File: src/rtl/fetch_stage.sv
// fetch_stage: IF stage owning the PC and IF/ID register, assembling two-word instructions.
// Optional FETCH_PERF_EN adds instruction/bubble counters.
module fetch_stage #(
  parameter int PC_W = 32,
  parameter int INSTR_W = 16,
  parameter int IMEM_AW = 21,
  parameter logic [PC_W-1:0] RESET_PC = '0
) (
  input  logic               clk,
  input  logic               reset,
  input  logic               stall,
  input  logic               flush,
  input  logic               redirect_valid,
  input  logic [PC_W-1:0]    redirect_pc,
  output logic [IMEM_AW-1:0] imem_addr,
  input  logic [INSTR_W-1:0] imem_data,
  output logic               if_id_valid,
  output logic [INSTR_W-1:0] if_id_instr,
  output logic [INSTR_W-1:0] if_id_imm,
  output logic               if_id_has_imm,
  output logic [PC_W-1:0]    if_id_pc,
`ifdef FETCH_PERF_EN
  output logic [31:0]        perf_instr_cnt,
  output logic [31:0]        perf_bubble_cnt,
`endif
  output logic [PC_W-1:0]    if_id_pc_next
);
  typedef enum logic {S_OP, S_IMM} state_t;
  state_t state, state_n;
  logic [PC_W-1:0] pc, pc_n, pc_inc, op_pc, op_pc_n;
  logic [INSTR_W-1:0] op_instr, op_instr_n;
  logic valid_n, has_imm_n, hold, load, is_long;
  logic [INSTR_W-1:0] instr_n, imm_n;
  logic [PC_W-1:0] id_pc_n, id_pc_next_n;
  assign imem_addr = pc[IMEM_AW-1:0];
  assign pc_inc = pc + 1'b1;
  assign is_long = imem_data[INSTR_W-1];
  assign hold = stall & ~redirect_valid & ~flush;
  assign load = ~redirect_valid & ~flush & ~stall;
  always_ff @(posedge clk)
    if (!reset) state <= S_OP;
    else state <= state_n;
  always_comb begin
    state_n = state;
    if (redirect_valid) state_n = S_OP;
    else if (flush) state_n = S_OP;
    else if (!stall) state_n = (state == S_OP && is_long) ? S_IMM : S_OP;
  end
  // The IMM word is never decoded: only the S_OP path looks at bit 15.
  always_comb begin
    pc_n = pc;
    op_pc_n = op_pc;
    op_instr_n = op_instr;
    valid_n = if_id_valid;
    instr_n = if_id_instr;
    imm_n = if_id_imm;
    has_imm_n = if_id_has_imm;
    id_pc_n = if_id_pc;
    id_pc_next_n = if_id_pc_next;
    if (redirect_valid) begin
      pc_n = redirect_pc;
      valid_n = 1'b0;
    end else if (flush) begin
      pc_n = (state == S_IMM) ? op_pc : pc;
      valid_n = 1'b0;
    end else if (load) begin
      pc_n = pc_inc;
      if (state == S_OP && is_long) begin
        op_pc_n = pc;
        op_instr_n = imem_data;
        valid_n = 1'b0;
      end else begin
        valid_n = 1'b1;
        instr_n = (state == S_IMM) ? op_instr : imem_data;
        imm_n = (state == S_IMM) ? imem_data : '0;
        has_imm_n = state == S_IMM;
        id_pc_n = (state == S_IMM) ? op_pc : pc;
        id_pc_next_n = pc_inc;
      end
    end
  end
  always_ff @(posedge clk)
    if (!reset) begin
      pc <= RESET_PC;
      op_pc <= '0;
      op_instr <= '0;
      if_id_valid <= 1'b0;
      if_id_instr <= '0;
      if_id_imm <= '0;
      if_id_has_imm <= 1'b0;
      if_id_pc <= '0;
      if_id_pc_next <= '0;
    end else begin
      pc <= pc_n;
      op_pc <= op_pc_n;
      op_instr <= op_instr_n;
      if_id_valid <= valid_n;
      if_id_instr <= instr_n;
      if_id_imm <= imm_n;
      if_id_has_imm <= has_imm_n;
      if_id_pc <= id_pc_n;
      if_id_pc_next <= id_pc_next_n;
    end
`ifdef FETCH_PERF_EN
  always_ff @(posedge clk)
    if (!reset) begin
      perf_instr_cnt <= '0;
      perf_bubble_cnt <= '0;
    end else if (!hold) begin
      perf_instr_cnt <= perf_instr_cnt + {31'd0, valid_n};
      perf_bubble_cnt <= perf_bubble_cnt + {31'd0, ~valid_n};
    end
`else
  logic unused;
  assign unused = hold;
`endif
endmodule

File: config.mk
export PLATFORM = asap7
export DESIGN_NAME = fetch_stage
export DESIGN_NICKNAME = d
export VERILOG_FILES = /design/src/rtl/fetch_stage.sv
export SDC_FILE = /design/constraint.sdc
export NUM_CORES = 1
export LEC_CHECK = 0
export BUFFER_PORTS_ARGS = -buffer_cell BUFx2_ASAP7_75t_R
export CAP_MARGIN = 0
export CELL_PAD_IN_SITES_DETAIL_PLACEMENT = 1
export CELL_PAD_IN_SITES_GLOBAL_PLACEMENT = 1
export CORE_ASPECT_RATIO = 0.6
export CORE_MARGIN = 1
export CORE_UTILIZATION = 41
export CORNER = BC
export CTS_BUF_LIST = BUFx4_ASAP7_75t_R
export DETAILED_ROUTE_END_ITERATION = 16
export PLACE_DENSITY_LB_ADDON = 0.1
export SLEW_MARGIN = 10
export SYNTH_ARGS = -nofsm -noshare
export SYNTH_HDL_FRONTEND = slang
export SYNTH_SLANG_ARGS = --single-unit
File: constraint.sdc
# times in ps, capacitances in fF
create_clock -name clk -period 229 [get_ports clk]
set_input_delay 45.8 -clock clk [delete_from_list [all_inputs] [get_ports clk]]
set_output_delay 45.8 -clock clk [all_outputs]
set_load 5 [all_outputs]
==> results.json, run 1 <==
{
  "cp_slowest_cell": "DFFHQNx2",
  "syn-instance-count": 1106,
  "cp_slowest_stage_delay_ps": 53,
  "dr_wl_m4_um": 366,
  "layout_commonest_cell": "BUFx2",
  "antenna_cells": 0,
  "grt_max_degree": 78,
  "place_ws_ps": 11.4,
  "vias": 11000,
  "period_needed_ps": 220,
  "drt_first_pass_iters": 4,
  "detail_route.wl_per_cell_um": 2.80,
  "yosysWarnings": 1,
  "rows": 51,
  "start_kind": "flop",
  "irDropWorstVdd_mv": 5.61,
  "start_util": 0.421,
  "status": "completed",
  "min_path_type": "input port to flop",
  "post_synth_fa_ha_maj_area_fraction": 0,
  "ys_async_sr_fraction": 0,
  "path_cells": "BUFx3, INVx1, BUFx2",
  "grt_use_total": 0.113,
  "cp_top_family": "buffers and inverters",
  "synth_comb_area_leader": "compound AO/OA/AOI/OAI gates",
  "fmax_mhz": 4550,
  "final_cell_mix": "BUFx2, DFFHQNx1, INVx1",
  "synth.top_cell.area_share": 0.385,
  "grt_pass1_vias": 9857,
  "max_cap_violations": 0,
  "crit_arrival_ps": 174,
  "synth-main-ff-cell": "DFFHQNx1",
  "die_w_um": 25.5,
  "cp-end-kind": "primary output",
  "nets": 1323,
  "m2Wirelength_um": 1780,
  "syn_nets": 1159,
  "rr_startpoint": "pc[1]",
  "drive_above_1_share": 0.451,
  "rsz0062_at_grt": "no",
  "syn_to_final_growth_pct": 13.7,
  "cts_root_buf": "BUFx4",
  "clk-insertion-delay-late_ps": 60,
  "critPathLaunch": "pc[7]",
  "syn_area_um2": 136,
  "path_clk_slew_ps": 21,
  "fin_ws_ps": 9.16,
  "port_buffers": 171,
  "cts_sinks": 179,
  "period_share": 0.960,
  "synth_area_leaders": "DFFHQNx1, OA211x2, BUFx2",
  "hold_violations": 0,
  "synth_xor_area_frac": 0.00720,
  "synth_seq_cells": 179,
  "drt_iter0_markers": 271,
  "yosys.area_share.simple": 0.203,
  "synth_largest_area_cell": "DFFHQNx1",
  "p_leak_nw": 102,
  "clock_path_buffers": 2,
  "gr-total-overflow": 0,
  "cp_max_fo": 5,
  "cts_max_level": 4,
  "synth_compound_area_frac": 0.286,
  "grt_pass1_wl_um": 5780,
  "crit_required_ps": 183,
  "fillerInstances": 2203,
  "die_area_um2": 410,
  "gp_congestion": 0.577,
  "skew_ps": 5.00,
  "routed_wl_um": 3880,
  "cts_tree": "built",
  "worstSetupPathType": "flop to primary output",
  "powerDensity_mw_per_mm2": 15600,
  "core-area_um2": 323,
  "tightest_slew_ps": 106,
  "wl_m3_um": 1590,
  "yosysUniqueCellTypes": 34,
  "ios": 172,
  "ys_seq_area_frac": 0.385,
  "syn_avg_cell_area_um2": 0.123,
  "die_h_um": 16.1,
  "ant_nets": 0,
  "hp-start": "imem_data[8]",
  "avgViaCountPerCell": 7.93,
  "cts_buffers": 17,
  "cp_num_buf_inv": 3,
  "slew_headroom": 0.669,
  "drc": 0,
  "hpwl_um": 2820,
  "setup_viol": 0,
  "slew_violations": 0,
  "fin_setup_tns_ps": 0
}
-- state kept, by name, indices dropped and copies added, names as in the netlist, 16 cells and up --
signal and flops:
if_id_instr 16, if_id_pc 32, if_id_imm 16, op_instr 16, if_id_pc_next 32, pc 32, op_pc 32
-- per-stage QoR --
step / instances / hold WS, ps / util / instance area [um^2] / total power [W]
CTS: 1383 / 0.0945 / 0.478 / 154 / 0.00242
finish: 1385 / 7.07 / 0.478 / 154 / 0.00241
detailed placement: 1339 / 40.1 / 0.466 / 150 / 0.00178
floorplan: 1106 / 39.0 / - / 136 / 0.00167
global placement: 1339 / 40.2 / 0.466 / 150 / 0.00178
global route: 1385 / 0.325 / 0.478 / 154 / 0.00248
-- kinds of logic after synthesis --
group                  count (synthesis)
AO/OA/AOI/OAI                        331
XOR/XNOR                               6
buffers and inverters                289
flip-flops                           179
AND/OR/NAND/NOR                      301
-- worst paths after layout --
kind,slack [ps],cells after the start,endpoint
setup / recovery,9,3,imem_addr[7]
hold / removal,7,2,if_id_imm[8]
setup reg to reg,14,6,pc[28]
hold reg to reg,41,1,if_id_instr[0]
-- cell usage after synthesis (6+ instances only) --
cell type,instances
AO221x1,10
AND2x2,40
AO21x1,53
AOI211x1,20
OR4x1,18
OA21x2,64
AO32x1,34
AND3x1,24
OA211x2,124
OAI21x1,8
INVx1,172
OR3x1,55
AOI221x1,6
DFFHQNx1,179
NOR2x1,10
BUFx2,114
AND4x1,7
OR2x2,40
NAND2x1,93
-- cell type report --
type | count | area (um^2) | area share
Multi-Input combinational cell | 638 | 67.3 | 0.436
Sequential cell | 179 | 52.2 | 0.338
Timing Repair Buffer | 262 | 21.4 | 0.139
Inverter | 172 | 7.52 | 0.0487
Tap cell | 102 | 2.97 | 0.0193
Clock buffer | 17 | 1.74 | 0.0112
Clock inverter | 15 | 1.17 | 0.00756
-- where the power goes --
part | switching [W] | leakage [nW] | total, W | internal [W]
Combinational | 0.000266 | 70.2 | 0.000486 | 0.000220
Sequential | 0.0000274 | 29.4 | 0.00126 | 0.00123
Clock | 0.000457 | 2.11 | 0.000669 | 0.000212
Total | 0.000750 | 102 | 0.00241 | 0.00166
-- metal layers --
| layer | GRT usage | vias to the layer above |
|---|---|---|
| M5 | 0.0335 | 2 |
| M6 | 0 | 0 |
| M4 | 0.0321 | 135 |
| M3 | 0.189 | 684 |
| M2 | 0.305 | 6053 |
| M1 | - | 4111 |
| M7 | 0 | - |
-- what timing repair did --
| action | in CTS | in global routing |
|---|---|---|
| endpoints found under the hold margin | 12 | 2 |
| endpoints found under the setup margin | 0 | 1 |
| hold buffers | 12 | 2 |
| setup buffers | 0 | 0 |
| gates resized for setup | 0 | 1 |
Power figures use the tool's default switching activity.
==> run 2: changes to the inputs <==
--- a/config.mk
+++ b/config.mk
@@ -11,11 +11,11 @@
 export CELL_PAD_IN_SITES_GLOBAL_PLACEMENT = 1
 export CORE_ASPECT_RATIO = 0.6
 export CORE_MARGIN = 1
-export CORE_UTILIZATION = 41
+export CORE_UTILIZATION = 49
 export CORNER = BC
 export CTS_BUF_LIST = BUFx4_ASAP7_75t_R
 export DETAILED_ROUTE_END_ITERATION = 16
-export PLACE_DENSITY_LB_ADDON = 0.1
+export PLACE_DENSITY_LB_ADDON = 0.05
 export SLEW_MARGIN = 10
 export SYNTH_ARGS = -nofsm -noshare
 export SYNTH_HDL_FRONTEND = slang
==> constraint.sdc (replaced) <==
# times in ps, capacitances in fF
create_clock -name clk -period 255 [get_ports clk]
set_input_delay 51 -clock clk [delete_from_list [all_inputs] [get_ports clk]]
set_output_delay 51 -clock clk [all_outputs]
set_load 5 [all_outputs]
==> run 2 against run 1 <==
  * Cell area decreased by 2.4%
  * Critical endpoint unchanged
  * Worst setup slack improved by 19 ps
  * Utilization increased by 7.5 points
  * Worst hold slack got worse by 1.6 ps
  * Largest power group unchanged
==> results.json, run 2 (synthesis results as in run 1) <==
{
  "period_share": 0.890,
  "cp_slowest_stage_delay_ps": 53,
  "period_needed_ps": 227,
  "ant_nets": 0,
  "path_clk_slew_ps": 22,
  "ios": 172,
  "grt_use_total": 0.138,
  "cp_slowest_cell": "DFFHQNx1",
  "rsz0062_at_grt": "no",
  "rows": 47,
  "wl_m3_um": 1510,
  "fin_setup_tns_ps": 0,
  "layout_commonest_cell": "DFFHQNx1",
  "antenna_cells": 0,
  "drc": 0,
  "vias": 11200,
  "grt_pass1_vias": 9763,
  "cts_hold_buf": 0,
  "detail_route.wl_per_cell_um": 3.02,
  "clkPwrFrac": 0.274,
  "path_cells": "BUFx3, INVx1, BUFx2",
  "port_buffers": 171,
  "pwr-share-seq": 0.528,
  "grt_pass1_wl_um": 5880,
  "cp_top_family": "buffers and inverters",
  "internal-power_w": 0.00149,
  "drive_above_1_share": 0.435,
  "nets": 1288,
  "fmax_mhz": 4410,
  "max_cap_violations": 0,
  "gr-total-overflow": 0,
  "slew_violations": 0,
  "tightest_slew_ps": 151,
  "die_w_um": 23.5,
  "cp_num_buf_inv": 3,
  "die_area_um2": 350,
  "worstSetupPathType": "flop to primary output",
  "postCtsSetupRepairBufs": 0,
  "cts_root_buf": "BUFx4",
  "clock_path_buffers": 2,
  "dpl_cell_area_um2": 148,
  "p_sw_frac": 0.306,
  "m2Wirelength_um": 1790,
  "utilization": 0.554,
  "skew_ps": 4.58,
  "crit_arrival_ps": 176,
  "slew_headroom": 0.528,
  "postCtsResizedCells": 0,
  "cts_max_level": 4,
  "drt_iter0_markers": 307,
  "grt_max_degree": 77,
  "final_cell_mix": "DFFHQNx1, INVx1, BUFx2",
  "powerDensity_mw_per_mm2": 14200,
  "clk-insertion-delay-late_ps": 61,
  "min_path_type": "input port to flop",
  "crit_required_ps": 204,
  "p_sw_w": 0.000657,
  "syn_to_final_growth_pct": 11.0,
  "start_kind": "flop",
  "hpwl_um": 3000,
  "core-area_um2": 272,
  "setup_viol": 0,
  "gp_congestion": 0.603,
  "design_area_um2": 151,
  "die_h_um": 14.9,
  "cts_sinks": 179,
  "irDropWorstVdd_mv": 5.63,
  "p_leak_nw": 97.8,
  "routed_wl_um": 4060,
  "drt_first_pass_iters": 4,
  "status": "completed",
  "cp_max_fo": 5,
  "cp-end-kind": "primary output",
  "dr_wl_m4_um": 633,
  "start_util": 0.499,
  "avgViaCountPerCell": 8.37,
  "hold_violations": 0,
  "combPwrFrac": 0.198,
  "cts_buffers": 17,
  "cts_tree": "built"
}
-- run 2: changes by cell type in the layout (fill, tap and decap cells not counted) --
cell	delta
DFFHQNx1	+1
INVx3	+1
BUFx4	+2
BUFx3	-14
DFFHQNx2	-1
INVx6	-2
INVx4	-3
BUFx6f	-8
INVx5	+1
BUFx2	-13
-- run 2: worst reg2reg max path: stages (launching register included) --
cell,delay (ps)
DFFHQNx1,43
OR4x1,37
OR4x1,32
BUFx3,26
OR3x1,42
OA211x2,28
NOR3x1,10
-- run 2: power by group through the flow --
stage                     combinational, W  clock (W)  sequential, W
after floorplan                   0.000326          0        0.00117
after global placement            0.000419          0        0.00117
after detailed placement          0.000421          0        0.00117
after CTS                         0.000423   0.000589        0.00113
after global routing              0.000441   0.000620        0.00113
final                             0.000425   0.000588        0.00113
-- run 2: path summary, 6_finish.rpt --
check / startpoint / endpoint / slack [ps] / cells after the start
worst min-delay path: imem_data[0] / if_id_imm[0] / 6 / 2
worst min register to register: if_id_instr[12] / if_id_instr[12] / 41 / 1
worst max register to register: pc[3] / pc[28] / 29 / 6
worst max-delay path: pc[7] / imem_addr[7] / 28 / 3
-- run 2: through the flow --
| stage | instances | worst slack (ps) | power, W | hold WS [ps] |
|---|---|---|---|---|
| after floorplan | 1106 | 24.9 | 0.00150 | 39.0 |
| after global placement | 1310 | 20.0 | 0.00159 | 40.6 |
| after detailed placement | 1310 | 16.7 | 0.00160 | 40.3 |
| after CTS | 1341 | 26.6 | 0.00214 | 2.71 |
| after global routing | 1341 | 20.2 | 0.00220 | 0.461 |
| final | 1341 | 28.0 | 0.00215 | 5.52 |
-- run 2: layout make-up --
cell class | instances | area [um^2]
Fill cell | 2019 | 121
Multi-Input combinational cell | 638 | 67.3
Sequential cell | 179 | 52.2
Timing Repair Buffer | 227 | 18.1
Inverter | 172 | 7.52
Tap cell | 94 | 2.74
Clock buffer | 19 | 1.94
Clock inverter | 12 | 0.846
-- run 2: routing by layer --
layer | part of all wire | vias up | GRT usage
M1 | - | 4041 | -
M2 | 0.44 | 6146 | 0.381
M3 | 0.37 | 902 | 0.204
M4 | 0.16 | 134 | 0.0669
M5 | 0.030 | 0 | 0.0322
M6 | 0 | 0 | 0
M7 | 0 | - | 0
==> run 3: changes to the inputs <==
--- a/config.mk
+++ b/config.mk
@@ -6,11 +6,11 @@
 export NUM_CORES = 1
 export LEC_CHECK = 0
 export BUFFER_PORTS_ARGS = -buffer_cell BUFx2_ASAP7_75t_R
-export CAP_MARGIN = 0
+export CAP_MARGIN = 20
 export CELL_PAD_IN_SITES_DETAIL_PLACEMENT = 1
 export CELL_PAD_IN_SITES_GLOBAL_PLACEMENT = 1
 export CORE_ASPECT_RATIO = 0.6
-export CORE_MARGIN = 1
+export CORE_MARGIN = 3
 export CORE_UTILIZATION = 49
 export CORNER = BC
 export CTS_BUF_LIST = BUFx4_ASAP7_75t_R
==> constraint.sdc (replaced) <==
# times in ps, capacitances in fF
create_clock -name clk -period 277 [get_ports clk]
set_input_delay 55.4 -clock clk [delete_from_list [all_inputs] [get_ports clk]]
set_output_delay 55.4 -clock clk [all_outputs]
set_load 5 [all_outputs]
==> run 3 against run 2 <==
  * Clock power fell by 4.8%
  * Utilization up 0.74 points
  * Cell area down 0.82%
  * Sequential cell count did not move
  * Non-clock buffer count is 15 lower
  * Sequential share of layout area is 0.29 points higher
  * First-iteration DRC count decreased by 6.8%
  * Power shrank 7.3%
  * Sequential power shrank 7%
==> results.json, run 3 (synthesis results as in run 1) <==
{
  "period_share": 0.872,
  "grt_pass1_vias": 9637,
  "fmax_mhz": 4140,
  "detail_route.wl_per_cell_um": 3.33,
  "p_sw_frac": 0.302,
  "irDropWorstVdd_mv": 4.43,
  "core-area_um2": 266,
  "tightest_slew_ps": 113,
  "grt_use_total": 0.0981,
  "postCtsResizedCells": 0,
  "drc": 0,
  "status": "completed",
  "pwr-share-seq": 0.528,
  "cts_max_level": 4,
  "period_needed_ps": 241,
  "cts_tree": "built",
  "cp-end-kind": "flop",
  "clock_path_buffers": 2,
  "cts_buffers": 17,
  "hpwl_um": 3330,
  "clk-insertion-delay-late_ps": 61,
  "rows": 46,
  "fin_setup_tns_ps": 0,
  "internal-power_w": 0.00139,
  "gp_congestion": 0.592,
  "rrSetupSlack_ps": 36,
  "start_kind": "flop",
  "worstSetupPathType": "flop to flop",
  "vias": 11300,
  "crit_required_ps": 327,
  "grt_pass1_wl_um": 6290,
  "drt_first_pass_iters": 4,
  "die_w_um": 27.5,
  "grt_max_degree": 55,
  "clkPwrFrac": 0.282,
  "setup_viol": 0,
  "syn_to_final_growth_pct": 10.1,
  "antenna_cells": 0,
  "powerDensity_mw_per_mm2": 13300,
  "skew_ps": 5.41,
  "avgViaCountPerCell": 8.52,
  "cts_sinks": 179,
  "cts_hold_buf": 0,
  "hold_violations": 0,
  "rsz0062_at_grt": "no",
  "die_area_um2": 519,
  "start_util": 0.510,
  "cts_root_buf": "BUFx4",
  "crit_arrival_ps": 291,
  "slew_headroom": 0.648,
  "slew_violations": 0,
  "cp_max_fo": 9,
  "nets": 1273,
  "final_cell_mix": "DFFHQNx1, INVx1, BUFx2",
  "ant_nets": 0,
  "p_sw_w": 0.000602,
  "max_cap_violations": 0,
  "routed_wl_um": 4410,
  "min_path_type": "input port to flop",
  "die_h_um": 18.9,
  "drt_iter0_markers": 286,
  "ios": 172,
  "gr-total-overflow": 0,
  "combPwrFrac": 0.191,
  "p_leak_nw": 96.1,
  "port_buffers": 171,
  "utilization": 0.561,
  "drive_above_1_share": 0.428,
  "postCtsSetupRepairBufs": 0,
  "path_clk_slew_ps": 22,
  "layout_commonest_cell": "DFFHQNx1"
}
## run 3: cell count changes in the layout (fill, tap and decap cells not counted), sizes merged
cell | previous run | this run
INV | 184 | 181
BUF | 246 | 234
## run 3: metrics by stage
step                      cell area (um^2)  setup WS [ps]  hold slack [ps]  instances  power, W
after global placement                 146           41.5             40.4       1293   0.00146
after CTS                              149           41.2             7.44       1324   0.00199
after floorplan                        136           42.5             39.0       1106   0.00138
after global routing                   149           29.2             5.41       1324   0.00204
after detailed placement               146           39.0             40.3       1293   0.00146
final                                  149           35.6             11.2       1324   0.00199
## run 3: power groups by stage
stage	Clock [W]	Combinational, W	Sequential, W
after floorplan	0	0.000300	0.00108
after global placement	0	0.000376	0.00109
after detailed placement	0	0.000376	0.00109
after CTS	0.000565	0.000378	0.00105
after global routing	0.000595	0.000394	0.00105
final	0.000560	0.000379	0.00105
## run 3: path summary, 6_finish.rpt
path                       start        endpoint  depth (start not counted)
setup reg to reg           pc[0]          pc[28]                          6
hold / removal     imem_data[14]   if_id_imm[14]                          2
setup / recovery           pc[0]          pc[28]                          6
hold reg to reg   if_id_instr[2]  if_id_instr[2]                          1
## run 3: cell type report
class	instances	area [um^2]
Clock buffer	22	2.25
Clock inverter	9	0.729
Fill cell	1970	117
Inverter	172	7.52
Multi-Input combinational cell	638	67.3
Sequential cell	179	52.2
Tap cell	92	2.68
Timing Repair Buffer	212	16.7
## run 3: layer usage
metal  share of wire  GRT usage  vias to the layer above  routed length, um
M7                 0          0                        -                  0
M6                 0          0                        0                  0
M5             0.051     0.0322                        0                224
M4              0.17     0.0579                      176                733
M3              0.38      0.153                      942               1690
M2              0.40      0.241                     6156               1770
M1                 -          -                     4009                  -
## run 3: critical path, stage by stage (launching register included)
cell and delay (ps):
DFFHQNx1 54, OR3x1 42, OR4x1 35, BUFx3 23, OR3x1 35, OA211x2 28
NOR3x1 10
